===== src/rtl/pipe_ctrl_pkg.sv =====
// Shared types and constants for the pipeline stall/flush controller.
package pipe_ctrl_pkg;

    typedef enum logic {
        RUN      = 1'b0,
        MEM_WAIT = 1'b1
    } state_t;

    localparam logic [4:0] REG_ZERO  = 5'd0;
    localparam int         SAT_MAX_W = 32;

    // All-ones value of a w-bit counter, used as the saturation ceiling.
    function automatic logic [SAT_MAX_W-1:0] sat_ones(input int w);
        if (w >= SAT_MAX_W)
            sat_ones = '1;
        else
            sat_ones = (SAT_MAX_W'(1) << w) - SAT_MAX_W'(1);
    endfunction

endpackage


===== src/rtl/hazard_detect.sv =====
// Combinational load-use comparator between the load in EX and the sources of the ID instruction.
module hazard_detect
    import pipe_ctrl_pkg::*;
(
    input  logic       ex_memread,
    input  logic [4:0] ex_rt,
    input  logic [4:0] id_rs,
    input  logic [4:0] id_rt,
    input  logic       id_uses_rt,
    output logic       lu_hazard
);

    logic rs_match;
    logic rt_match;

    always_comb begin
        rs_match  = (ex_rt == id_rs);
        rt_match  = id_uses_rt && (ex_rt == id_rt);
        lu_hazard = ex_memread && (ex_rt != REG_ZERO) && (rs_match || rt_match);
    end

endmodule


===== src/rtl/pipeline_hazard_ctrl.sv =====
// Central stall/flush controller: prioritised Mealy control outputs, dmem wait FSM,
// wait watchdog and saturating stall/flush performance counters.
module pipeline_hazard_ctrl
    import pipe_ctrl_pkg::*;
#(
    parameter int CNT_W   = 16,
    parameter int TIMEOUT = 255
) (
    input  logic             clk,
    input  logic             rst_n,
    input  logic [4:0]       id_rs,
    input  logic [4:0]       id_rt,
    input  logic             id_uses_rt,
    input  logic             ex_memread,
    input  logic [4:0]       ex_rt,
    input  logic             id_jump,
    input  logic             mem_branch_taken,
    input  logic             dmem_req,
    input  logic             dmem_ready,
    output logic             pc_write,
    output logic             ifid_write,
    output logic             ifid_flush,
    output logic             idex_flush,
    output logic             exmem_flush,
    output logic             pipe_hold,
    output logic             wait_timeout,
    output logic [CNT_W-1:0] stall_cnt,
    output logic [CNT_W-1:0] flush_cnt
);

    localparam int               WC_W    = $clog2(TIMEOUT + 1);
    localparam logic [WC_W-1:0]  WC_MAX  = WC_W'(TIMEOUT);
    localparam logic [WC_W-1:0]  WC_LAST = WC_W'(TIMEOUT - 1);
    localparam logic [CNT_W-1:0] CNT_MAX = CNT_W'(sat_ones(CNT_W));

    state_t           state_q, state_d;
    logic [WC_W-1:0]  wait_cnt_q, wait_cnt_d;
    logic             timeout_q, timeout_d;
    logic             active_q, active_d;
    logic [CNT_W-1:0] stall_cnt_q, stall_cnt_d;
    logic [CNT_W-1:0] flush_cnt_q, flush_cnt_d;
    logic             lu_hazard;
    logic             wait_cond;

    hazard_detect u_hazard_detect (
        .ex_memread (ex_memread),
        .ex_rt      (ex_rt),
        .id_rs      (id_rs),
        .id_rt      (id_rt),
        .id_uses_rt (id_uses_rt),
        .lu_hazard  (lu_hazard)
    );

    assign wait_cond = dmem_req && !dmem_ready;

    // active_q holds the reset-style outputs until the first edge after rst_n rises.
    always_comb begin
        pc_write    = 1'b1;
        ifid_write  = 1'b1;
        ifid_flush  = 1'b0;
        idex_flush  = 1'b0;
        exmem_flush = 1'b0;
        pipe_hold   = 1'b0;
        if (!rst_n || !active_q) begin
            pc_write    = 1'b0;
            ifid_write  = 1'b0;
            ifid_flush  = 1'b1;
            idex_flush  = 1'b1;
            exmem_flush = 1'b1;
        end else if (wait_cond) begin
            pipe_hold  = 1'b1;
            pc_write   = 1'b0;
            ifid_write = 1'b0;
        end else if (mem_branch_taken) begin
            ifid_flush  = 1'b1;
            idex_flush  = 1'b1;
            exmem_flush = 1'b1;
        end else if (id_jump) begin
            ifid_flush = 1'b1;
        end else if (lu_hazard) begin
            pc_write   = 1'b0;
            ifid_write = 1'b0;
            idex_flush = 1'b1;
        end
    end

    always_comb begin
        active_d    = 1'b1;
        state_d     = state_q;
        wait_cnt_d  = wait_cnt_q;
        timeout_d   = timeout_q;
        stall_cnt_d = stall_cnt_q;
        flush_cnt_d = flush_cnt_q;

        case (state_q)
            RUN: begin
                wait_cnt_d = '0;
                if (wait_cond)
                    state_d = MEM_WAIT;
            end
            MEM_WAIT: begin
                if (wait_cnt_q != WC_MAX)
                    wait_cnt_d = wait_cnt_q + WC_W'(1);
                if (wait_cnt_q >= WC_LAST)
                    timeout_d = 1'b1;
                if (!wait_cond)
                    state_d = RUN;
            end
            default: state_d = RUN;
        endcase

        if (active_q && !pc_write && (stall_cnt_q != CNT_MAX))
            stall_cnt_d = stall_cnt_q + CNT_W'(1);
        if (active_q && (ifid_flush || idex_flush || exmem_flush) && (flush_cnt_q != CNT_MAX))
            flush_cnt_d = flush_cnt_q + CNT_W'(1);
    end

    always_ff @(posedge clk or negedge rst_n) begin
        if (!rst_n) begin
            state_q     <= RUN;
            wait_cnt_q  <= '0;
            timeout_q   <= 1'b0;
            active_q    <= 1'b0;
            stall_cnt_q <= '0;
            flush_cnt_q <= '0;
        end else begin
            state_q     <= state_d;
            wait_cnt_q  <= wait_cnt_d;
            timeout_q   <= timeout_d;
            active_q    <= active_d;
            stall_cnt_q <= stall_cnt_d;
            flush_cnt_q <= flush_cnt_d;
        end
    end

    assign wait_timeout = timeout_q;
    assign stall_cnt    = stall_cnt_q;
    assign flush_cnt    = flush_cnt_q;

endmodule


===== config.mk =====
export PLATFORM = asap7
export DESIGN_NAME = pipeline_hazard_ctrl
export DESIGN_NICKNAME = d
export VERILOG_FILES = /design/src/rtl/pipe_ctrl_pkg.sv /design/src/rtl/hazard_detect.sv /design/src/rtl/pipeline_hazard_ctrl.sv
export SDC_FILE = /design/constraint.sdc
export NUM_CORES = 1
export LEC_CHECK = 0
export BUFFER_PORTS_ARGS = -buffer_cell BUFx4_ASAP7_75t_R
export CAP_MARGIN = 30
export CORE_UTILIZATION = 55
export CORNER = BC
export CTS_CLUSTER_SIZE = 25
export DETAILED_ROUTE_END_ITERATION = 6
export PLACE_DENSITY = 0.9
export SETUP_SLACK_MARGIN = 15.0
export SYNTH_ARGS = -nofsm -noshare
export SYNTH_HDL_FRONTEND = slang
export SYNTH_SLANG_ARGS = --single-unit

===== constraint.sdc =====
# times in ps, capacitances in fF
create_clock -name clk -period 321 [get_ports clk]
set_clock_uncertainty 5 [all_clocks]
set_input_delay 64.2 -clock clk [delete_from_list [all_inputs] [get_ports clk]]
set_output_delay 64.2 -clock clk [all_outputs]
set_load 1 [all_outputs]

==> metrics.cfg, run 1 <==
[cts]
cts_tree=built
cts_made_buffers=5
clockBufferDepth=2
postCtsSetupBuffers=0
h-tree-depth=2
hold_buffers=0
post_cts_resized=0
cts_sinks=43
clk_pin_slew_ps=29
clk_latency_ps=41
cts-root-buf=BUFx2

[setup_path]
crit_arrival_ps=311
required_ps=343
critPathCaptureType=register
crit_fanout=15
criticalPathCategory=reg2reg
cp-start-kind=register

[timing]
finalCritPeriodShare_pct=89.9
finalSetupTns_ps=0
tightest_slew_ps=93.2
min_period_ps=289
max_freq_mhz=3460
fin_hold_ws_ps=32.7
drv_slew=0
hold_viol_final=0
rsz0062_at_grt=false
maxSlewHeadroom_pct=70.9
setup_viol=0

[die]
die-width_um=10.0
ios=62
rows=29
die_h_um=10.0
core_um2=62.6
start_util_pct=56.6
die_area_um2=101

[finish]
nNetsFinal=373
areaGrowthSynthToFinish_pct=29.3
final_common_cell=BUFx4
antenna_cells=0
final_layout_size_suffix_gt1_share_pct=33.6
layout_common_cells=BUFx4 (61), INVx1 (51), TIEHIx1 (44)

[run]
cap_violations=0

[routing]
via_per_inst=6.01
wl_per_cell_um=1.56
firstDrtPassIters=2
m2_length_um=204
totalWireLength_um=636
m4WireLength_um=82
num_vias=2460
m3_length_um=324
post-route-drc-count=0
first_iter_violations=80
antenna_left=0

[pwr]
p_leak_uw=0.0258
power_frac_comb_pct=42.5
p_int_uw=564
switching_share_pct=33.8
power_density_mw_per_mm2=18600
p_switching_uw=288
clkPwrFrac_pct=14.7
pwr-share-seq_pct=42.9
peakVddDrop_mv=3.56

[placed_design]
dp_hpwl_um=511
numPortBuffers=61
place_congestion=0.561

[yosys]
syn_area_um2=35.4
yosysUniqueCellTypes=26
synth_warnings=1
synth.avg_cell_area_um2=0.146
synth_seq_cells=43
netlist_instances=242
ys_seq_area_share_pct=46.0

[grt]
gr-total-overflow=0
globalRouteTotalUtil_pct=8.33
grt_pass1_wl_um=1080
grt_max_degree=44
grt_pass1_vias=2413

[min_path]
hp-class=reg2reg

[outcome]
status=completed

## Yosys cell counts
master	number	area (um^2)
BUFx2	3	0.219
AO211x2	1	0.233
AND3x2	1	0.102
OAI21x1	1	0.117
AND3x1	16	1.40
AND5x1	1	0.117
XOR2x2	1	0.160
OR2x2	4	0.350
BUFx6f	1	0.146
NAND2x1	6	0.525
OA211x2	4	0.467
NOR2x1	18	1.57
INVx1	51	2.23
AND4x1	11	1.12
DFFASRHQNx1	43	16.3
XNOR2x1	9	1.57
OR5x1	5	0.583
OA21x2	3	0.306
AOI21x1	6	0.700
AND2x2	6	0.525
AOI211x1	1	0.175
AO21x1	9	0.787
TIEHIx1	1	0.0437
XNOR2x2	28	4.49
OR4x1	9	0.919
OR3x1	3	0.262
## metal layers
metal / GRT usage (%) / vias to the layer above / share of wire [%]
M4: 4.45 / 34 / 13
M3: 17.3 / 174 / 51
M1: - / 939 / -
M2: 16.3 / 1313 / 32
M6: 0 / 0 / 0
M7: 0 / - / 0
M5: 2.68 / 0 / 3.9
## flip-flops by register name (all words and copies together), names as in the netlist
| register | cells |
|---|---|
| active_q | 1 |
| flush_cnt | 16 |
| stall_cnt | 16 |
| state_q | 1 |
| wait_cnt_q | 8 |
| wait_timeout | 1 |
## cells by family (layout without fill, tap and decap cells)
| logic type | count (synthesis) | after routing | synth area share (%) |
|---|---|---|---|
| xor+xnor | 38 | 38 | 17.6 |
| buf+inv | 55 | 121 | 7.33 |
| other cells | 1 | 44 | 0.123 |
| flops | 43 | 43 | 46.0 |
| simple gates | 80 | 80 | 21.1 |
| compound gates | 25 | 25 | 7.86 |
## worst max-delay path, stage by stage, from the launching register on
cell and delay, ps:
DFFASRHQNx1 60, OR5x1 43, OR5x1 46, OR5x1 41, OA21x2 35, AND4x1 22, XNOR2x2 21
## path summary, 6_finish.rpt
path / start / cells after the start / endpoint / slack, ps
worst min register to register: wait_timeout / 1 / wait_timeout / 33
worst max register to register: flush_cnt[1] / 6 / flush_cnt[7] / 32
worst max-delay path: flush_cnt[1] / 6 / flush_cnt[7] / 32
worst min-delay path: wait_timeout / 1 / wait_timeout / 33
min in group asynchronous: rst_n / 2 / flush_cnt[15] / 47
max in group asynchronous: rst_n / 2 / flush_cnt[9] / 239
## power groups by stage
stage / registers [uW] / logic [uW] / clock network [uW]
final: 365 / 362 / 125
after floorplan: 360 / 222 / 0
after detailed placement: 372 / 363 / 0
after CTS: 365 / 364 / 126
after global placement: 369 / 358 / 0
after global routing: 371 / 379 / 133
## layout make-up
cell class                      instances  area (um^2)
Multi-Input combinational cell        143         16.5
Fill cell                             300         16.8
Tap cell                               58         1.69
Timing Repair Buffer                   62         6.31
Clock inverter                          1       0.0729
Inverter                               51         2.23
Sequential cell                        43         16.3
Clock buffer                            7        0.773
Tie cell                               44         1.92
## stage by stage
stage	worst slack (ps)	cell area (um^2)	util, %	instances	total power (uW)
finish	32.3	45.8	73.2	409	852
detailed placement	42.1	45.0	71.8	401	735
CTS	35.7	45.8	73.2	409	856
global placement	43.8	45.0	71.8	401	727
floorplan	60.4	37.3	-	285	582
global route	28.1	45.8	73.2	409	883
(Power assumes the default switching activity.)
==> run 2: changes to the inputs <==
--- a/config.mk
+++ b/config.mk
@@ -15,4 +15,6 @@
 export SETUP_SLACK_MARGIN = 15.0
 export SYNTH_ARGS = -nofsm -noshare
 export SYNTH_HDL_FRONTEND = slang
+export SYNTH_HIERARCHICAL = 1
+export SYNTH_MINIMUM_KEEP_SIZE = 0
 export SYNTH_SLANG_ARGS = --single-unit
==> metrics.cfg, run 2 <==
[outcome]
status=completed

[yosys]
synth_commonest_cells=INVx1 (45), DFFASRHQNx1 (43), XNOR2x2 (19), AND3x1 (14), OR3x1 (14)
ys_seq_area_share_pct=45.6
yosysTopAreaCell=DFFASRHQNx1
syn_area_um2=35.7
netlist_instances=236
synth_warnings=33
synth_seq_cells=43
synth_area_leaders=DFFASRHQNx1 (46%), XNOR2x2 (8.5%), XNOR2x1 (6.4%)
ys.flop_type=DFFASRHQNx1
synth.avg_cell_area_um2=0.151
yosys.cell_count.top_type=INVx1
yosys.area.top_type_share_pct=45.6
yosysUniqueCellTypes=34
ys_async_sr_fraction_pct=100

[placed_design]
placed_area_um2=45.2
dp_hpwl_um=511
numPortBuffers=61
preCtsSetupSlack_ps=34.6
place_congestion=0.552

[pwr]
p_int_uw=495
p_switching_uw=266
switching_share_pct=34.9
pwr-share-seq_pct=45.1
peakVddDrop_mv=3.17
power_frac_comb_pct=42.4
clkPwrFrac_pct=12.5
p_leak_uw=0.0247
power_density_mw_per_mm2=16600

[min_path]
hp-class=in2async

[grt]
grt_max_degree=32
gr-total-overflow=0
grt_pass1_wl_um=1070
globalRouteTotalUtil_pct=8.08
grt_pass1_vias=2405

[cts]
post_cts_resized=0
cts_made_buffers=5
postCtsSetupBuffers=0
cts_sinks=43
cts-root-buf=BUFx2
clk_latency_ps=40
clockBufferDepth=2
hold_buffers=0
h-tree-depth=2
clk_pin_slew_ps=29
cts_tree=built

[timing]
max_freq_mhz=3500
finalWorstSetupSlack_ps=35.7
hold_viol_final=0
min_period_ps=285
finalCritPeriodShare_pct=88.9
drv_slew=0
finalSetupTns_ps=0
maxSlewHeadroom_pct=78.2
setup_viol=0
rsz0062_at_grt=false
tightest_slew_ps=69.7

[routing]
num_vias=2473
m4WireLength_um=71
antenna_left=0
first_iter_violations=55
wl_per_cell_um=1.53
post-route-drc-count=0
totalWireLength_um=615
highest_layer=M5
m2_length_um=201
firstDrtPassIters=4
m3_length_um=318
via_per_inst=6.15

[setup_path]
crit_fanout=3
crit_path_top_delay_cell=OA211x2
path_buf_inv=2
crit_arrival_ps=216
required_ps=252
cp_cell_sequence=BUFx4, XNOR2x1, AND4x1, AND3x1, OA211x2, AOI22x1, AND3x1, BUFx4
slowest_delay_ps=22
cp-start-kind=input pin
critPathCaptureType=output pin
critical_path.top_delay_family=simple AND/OR/NAND/NOR gates
criticalPathCategory=in2out
worst-path-stages=8
r2r_cells=5

[finish]
fillerInstances=302
final_layout_size_suffix_gt1_share_pct=33.4
final_common_cell=BUFx4
layout_common_cells=BUFx4 (61), INVx1 (45), TIEHIx1 (44)
areaGrowthSynthToFinish_pct=28.1
post-route-cell-area_um2=45.8
nNetsFinal=366
antenna_cells=0

[die]
core_um2=62.6
die-width_um=10.1
die_area_um2=101
rows=29
ios=62
start_util_pct=57.1
die_h_um=10.1

[run]
cap_violations=0

## run 2: cell types whose count changed after synthesis, sizes merged, moves of 2 or more
| cell | change |
|---|---|
| OR3 | +13 |
| NOR2 | -8 |
| OAI21 | +7 |
| INV | -6 |
| AND4 | -5 |
| AO21 | -5 |
| XNOR2 | -5 |
| AND3 | -3 |
| AOI22 | +3 |
| OA21 | -3 |
| OR4 | +3 |
| NOR3 | +2 |
| OA211 | -2 |
## run 2: final timing paths
check / start / to / slack (ps)
min in group clk: wait_timeout / wait_timeout / 32
max in group asynchronous: rst_n / wait_cnt_q[5] / 230
min: rst_n / flush_cnt[13] / 27
max: ex_rt[1] / ifid_write / 36
max reg2reg: stall_cnt[0] / stall_cnt[8] / 77
min reg2reg: wait_timeout / wait_timeout / 32
## run 2: logic make-up (layout without fill, tap and decap cells)
logic type             count (synthesis)  in the layout  share of synthesized area [%]
AO/OA/AOI/OAI                         27             27                           9.80
other                                  1             44                          0.122
XOR/XNOR                              33             33                           15.3
AND/OR/NAND/NOR                       82             82                           22.4
buffers and inverters                 50            115                           6.73
flip-flops                            43             43                           45.6
## run 2: routing by layer
metal / track usage [%] / vias to the layer above
M1: - / 934
M2: 16.3 / 1339
M3: 16.9 / 160
M4: 3.81 / 40
M5: 2.54 / 0
M6: 0 / 0
M7: 0 / -
## run 2: worst register-to-register path, delay by kind of cell (launching register included)
kind / cells / stage delay [ps]
xor+xnor: 1 / 20
flops: 1 / 54
simple gates: 4 / 152
## run 2: through the flow
stage | utilization [%] | total power, uW | hold WS, ps | cells
after floorplan | - | 532 | 30.9 | 279
after global placement | 72.2 | 666 | 32.1 | 394
after detailed placement | 72.2 | 673 | 32.4 | 394
after CTS | 73.1 | 764 | 26.6 | 402
after global routing | 73.1 | 788 | 24.1 | 402
final | 73.1 | 761 | 26.5 | 402
## run 2: power groups by stage
| stage | sequential (uW) | combinational (uW) | clock (uW) |
|---|---|---|---|
| after floorplan | 337 | 195 | 0 |
| after global placement | 346 | 320 | 0 |
| after detailed placement | 349 | 324 | 0 |
| after CTS | 343 | 325 | 95.8 |
| after global routing | 349 | 338 | 101 |
| final | 343 | 323 | 95.1 |
## run 2: cell type report
type                       instances  area, um^2  area share, %
multi-input combinational        142        17.0           37.1
sequential                        43        16.3           35.6
tap                               58        1.69           3.70
clock inverter                     2       0.146          0.319
tie                               44        1.92           4.21
clock buffer                       6       0.437          0.956
timing repair buffer              62        6.31           13.8
inverter                          45        1.97           4.30
==> run 3: changes to the inputs <==
--- a/config.mk
+++ b/config.mk
@@ -7,6 +7,7 @@
 export LEC_CHECK = 0
 export BUFFER_PORTS_ARGS = -buffer_cell BUFx4_ASAP7_75t_R
 export CAP_MARGIN = 30
+export CORE_MARGIN = 2
 export CORE_UTILIZATION = 55
 export CORNER = BC
 export CTS_CLUSTER_SIZE = 25
==> metrics.cfg, run 3 (synthesized netlist as in run 2, its figures left out) <==
[die]
die_area_um2=145
core_um2=62.6
die-width_um=12.1
die_h_um=12.1
start_util_pct=57.1
rows=29
ios=62

[cts]
clk_pin_slew_ps=31
clockBufferDepth=2
cts_sinks=43
cts_tree=built
h-tree-depth=2
clk_latency_ps=41
cts_made_buffers=5
postCtsSetupBuffers=0
cts-root-buf=BUFx2
post_cts_resized=0
hold_buffers=0

[setup_path]
crit_path_top_delay_cell=OA211x2
r2r_end=stall_cnt[8]
cp-startpoint=ex_rt[0]
required_ps=252
cp_cell_sequence=BUFx4, XNOR2x1, AND4x1, AND3x1, OA211x2, AOI22x1, AND3x1, BUFx4
crit_fanout=3
criticalPathCategory=in2out
r2r_cells=5
r2r_setup_slack_ps=79
crit_arrival_ps=218
critPathCaptureType=output pin
r2r_start=stall_cnt[1]
crit_path_end=ifid_write
cp-start-kind=input pin
slowest_delay_ps=22

[finish]
final_layout_size_suffix_gt1_share_pct=33.4
nNetsFinal=366
final_util_pct=73.1
layout_common_cells=BUFx4 (61), INVx1 (45), TIEHIx1 (44)
areaGrowthSynthToFinish_pct=28.1
final_common_cell=BUFx4
antenna_cells=0

[pwr]
power_density_mw_per_mm2=16700
p_leak_uw=0.0247
power_frac_comb_pct=42.4
p_switching_uw=271
peakVddDrop_mv=3.25
switching_share_pct=35.5
p_int_uw=494
pwr-share-seq_pct=44.8
clkPwrFrac_pct=12.8

[timing]
drv_slew=0
finalSetupTns_ps=0
maxSlewHeadroom_pct=75.4
setup_viol=0
hold_viol_final=0
rsz0062_at_grt=false
max_freq_mhz=3480
finalCritPeriodShare_pct=89.4
min_period_ps=287
tightest_slew_ps=78.8

[routing]
firstDrtPassIters=4
num_vias=2451
m4WireLength_um=99
m2_length_um=214
via_per_inst=6.10
post-route-drc-count=0
first_iter_violations=66
totalWireLength_um=702
antenna_left=0
m3_length_um=360
wl_per_cell_um=1.75

[min_path]
hp-class=in2async

[run]
cap_violations=0

[grt]
grt_max_degree=34
grt_pass1_wl_um=1140
grt_pass1_vias=2424
globalRouteTotalUtil_pct=5.94
gr-total-overflow=0

[placed_design]
numPortBuffers=61
place_congestion=0.582
dp_hpwl_um=587

[outcome]
status=completed

## run 3: changes by cell type in the layout (fill, tap and decap cells not counted)
cell   previous run  this run
BUFx2             6         5
INVx4             0         1
## run 3: power groups by stage
stage | combinational (uW) | clock [uW] | sequential [uW]
2_1_floorplan | 195 | 0 | 337
3_3_place_gp | 324 | 0 | 346
3_5_place_dp | 328 | 0 | 348
4_1_cts | 329 | 98.6 | 343
5_1_grt | 340 | 105 | 349
6_report | 324 | 97.9 | 343
## run 3: through the flow
step	power, uW	instance area [um^2]	setup WS [ps]	hold WS [ps]	cells
finish	765	45.8	33.9	16.9	402
global route	794	45.8	30.5	14.1	402
CTS	770	45.8	34.4	17.0	402
detailed placement	676	45.2	32.3	32.4	394
global placement	670	45.2	36.7	32.2	394
floorplan	532	37.6	49.2	30.9	279
## run 3: cell type report
cell class	count	area, um^2
fill	320	16.8
sequential	43	16.3
clock buffer	5	0.365
clock inverter	3	0.233
timing repair buffer	62	6.31
tie	44	1.92
inverter	45	1.97
tap	58	1.69
multi-input combinational	142	17.0
## run 3: worst min path at each step
stage	depth (start not counted)	startpoint	slack, ps	to
after global routing	1	rst_n	14	stall_cnt[8]
final	1	rst_n	17	stall_cnt[8]
after floorplan	1	wait_timeout	31	wait_timeout
after global placement	1	wait_timeout	32	wait_timeout
after detailed placement	1	wait_timeout	32	wait_timeout
after CTS	1	rst_n	17	stall_cnt[8]
## run 3: metal layers
metal | share of wire, % | vias up | track usage, %
M4 | 14 | 48 | 3.26
M2 | 30 | 1300 | 10.8
M5 | 4.0 | 0 | 2.16
M1 | - | 930 | -
M7 | 0 | - | 0
M3 | 51 | 173 | 12.7
M6 | 0 | 0 | 0
## run 3: critical path, delay by kind of cell
family / cells / cell delay, ps
xor+xnor: 1 / 17
compound gates: 2 / 38
simple gates: 3 / 60
buf+inv: 2 / 38
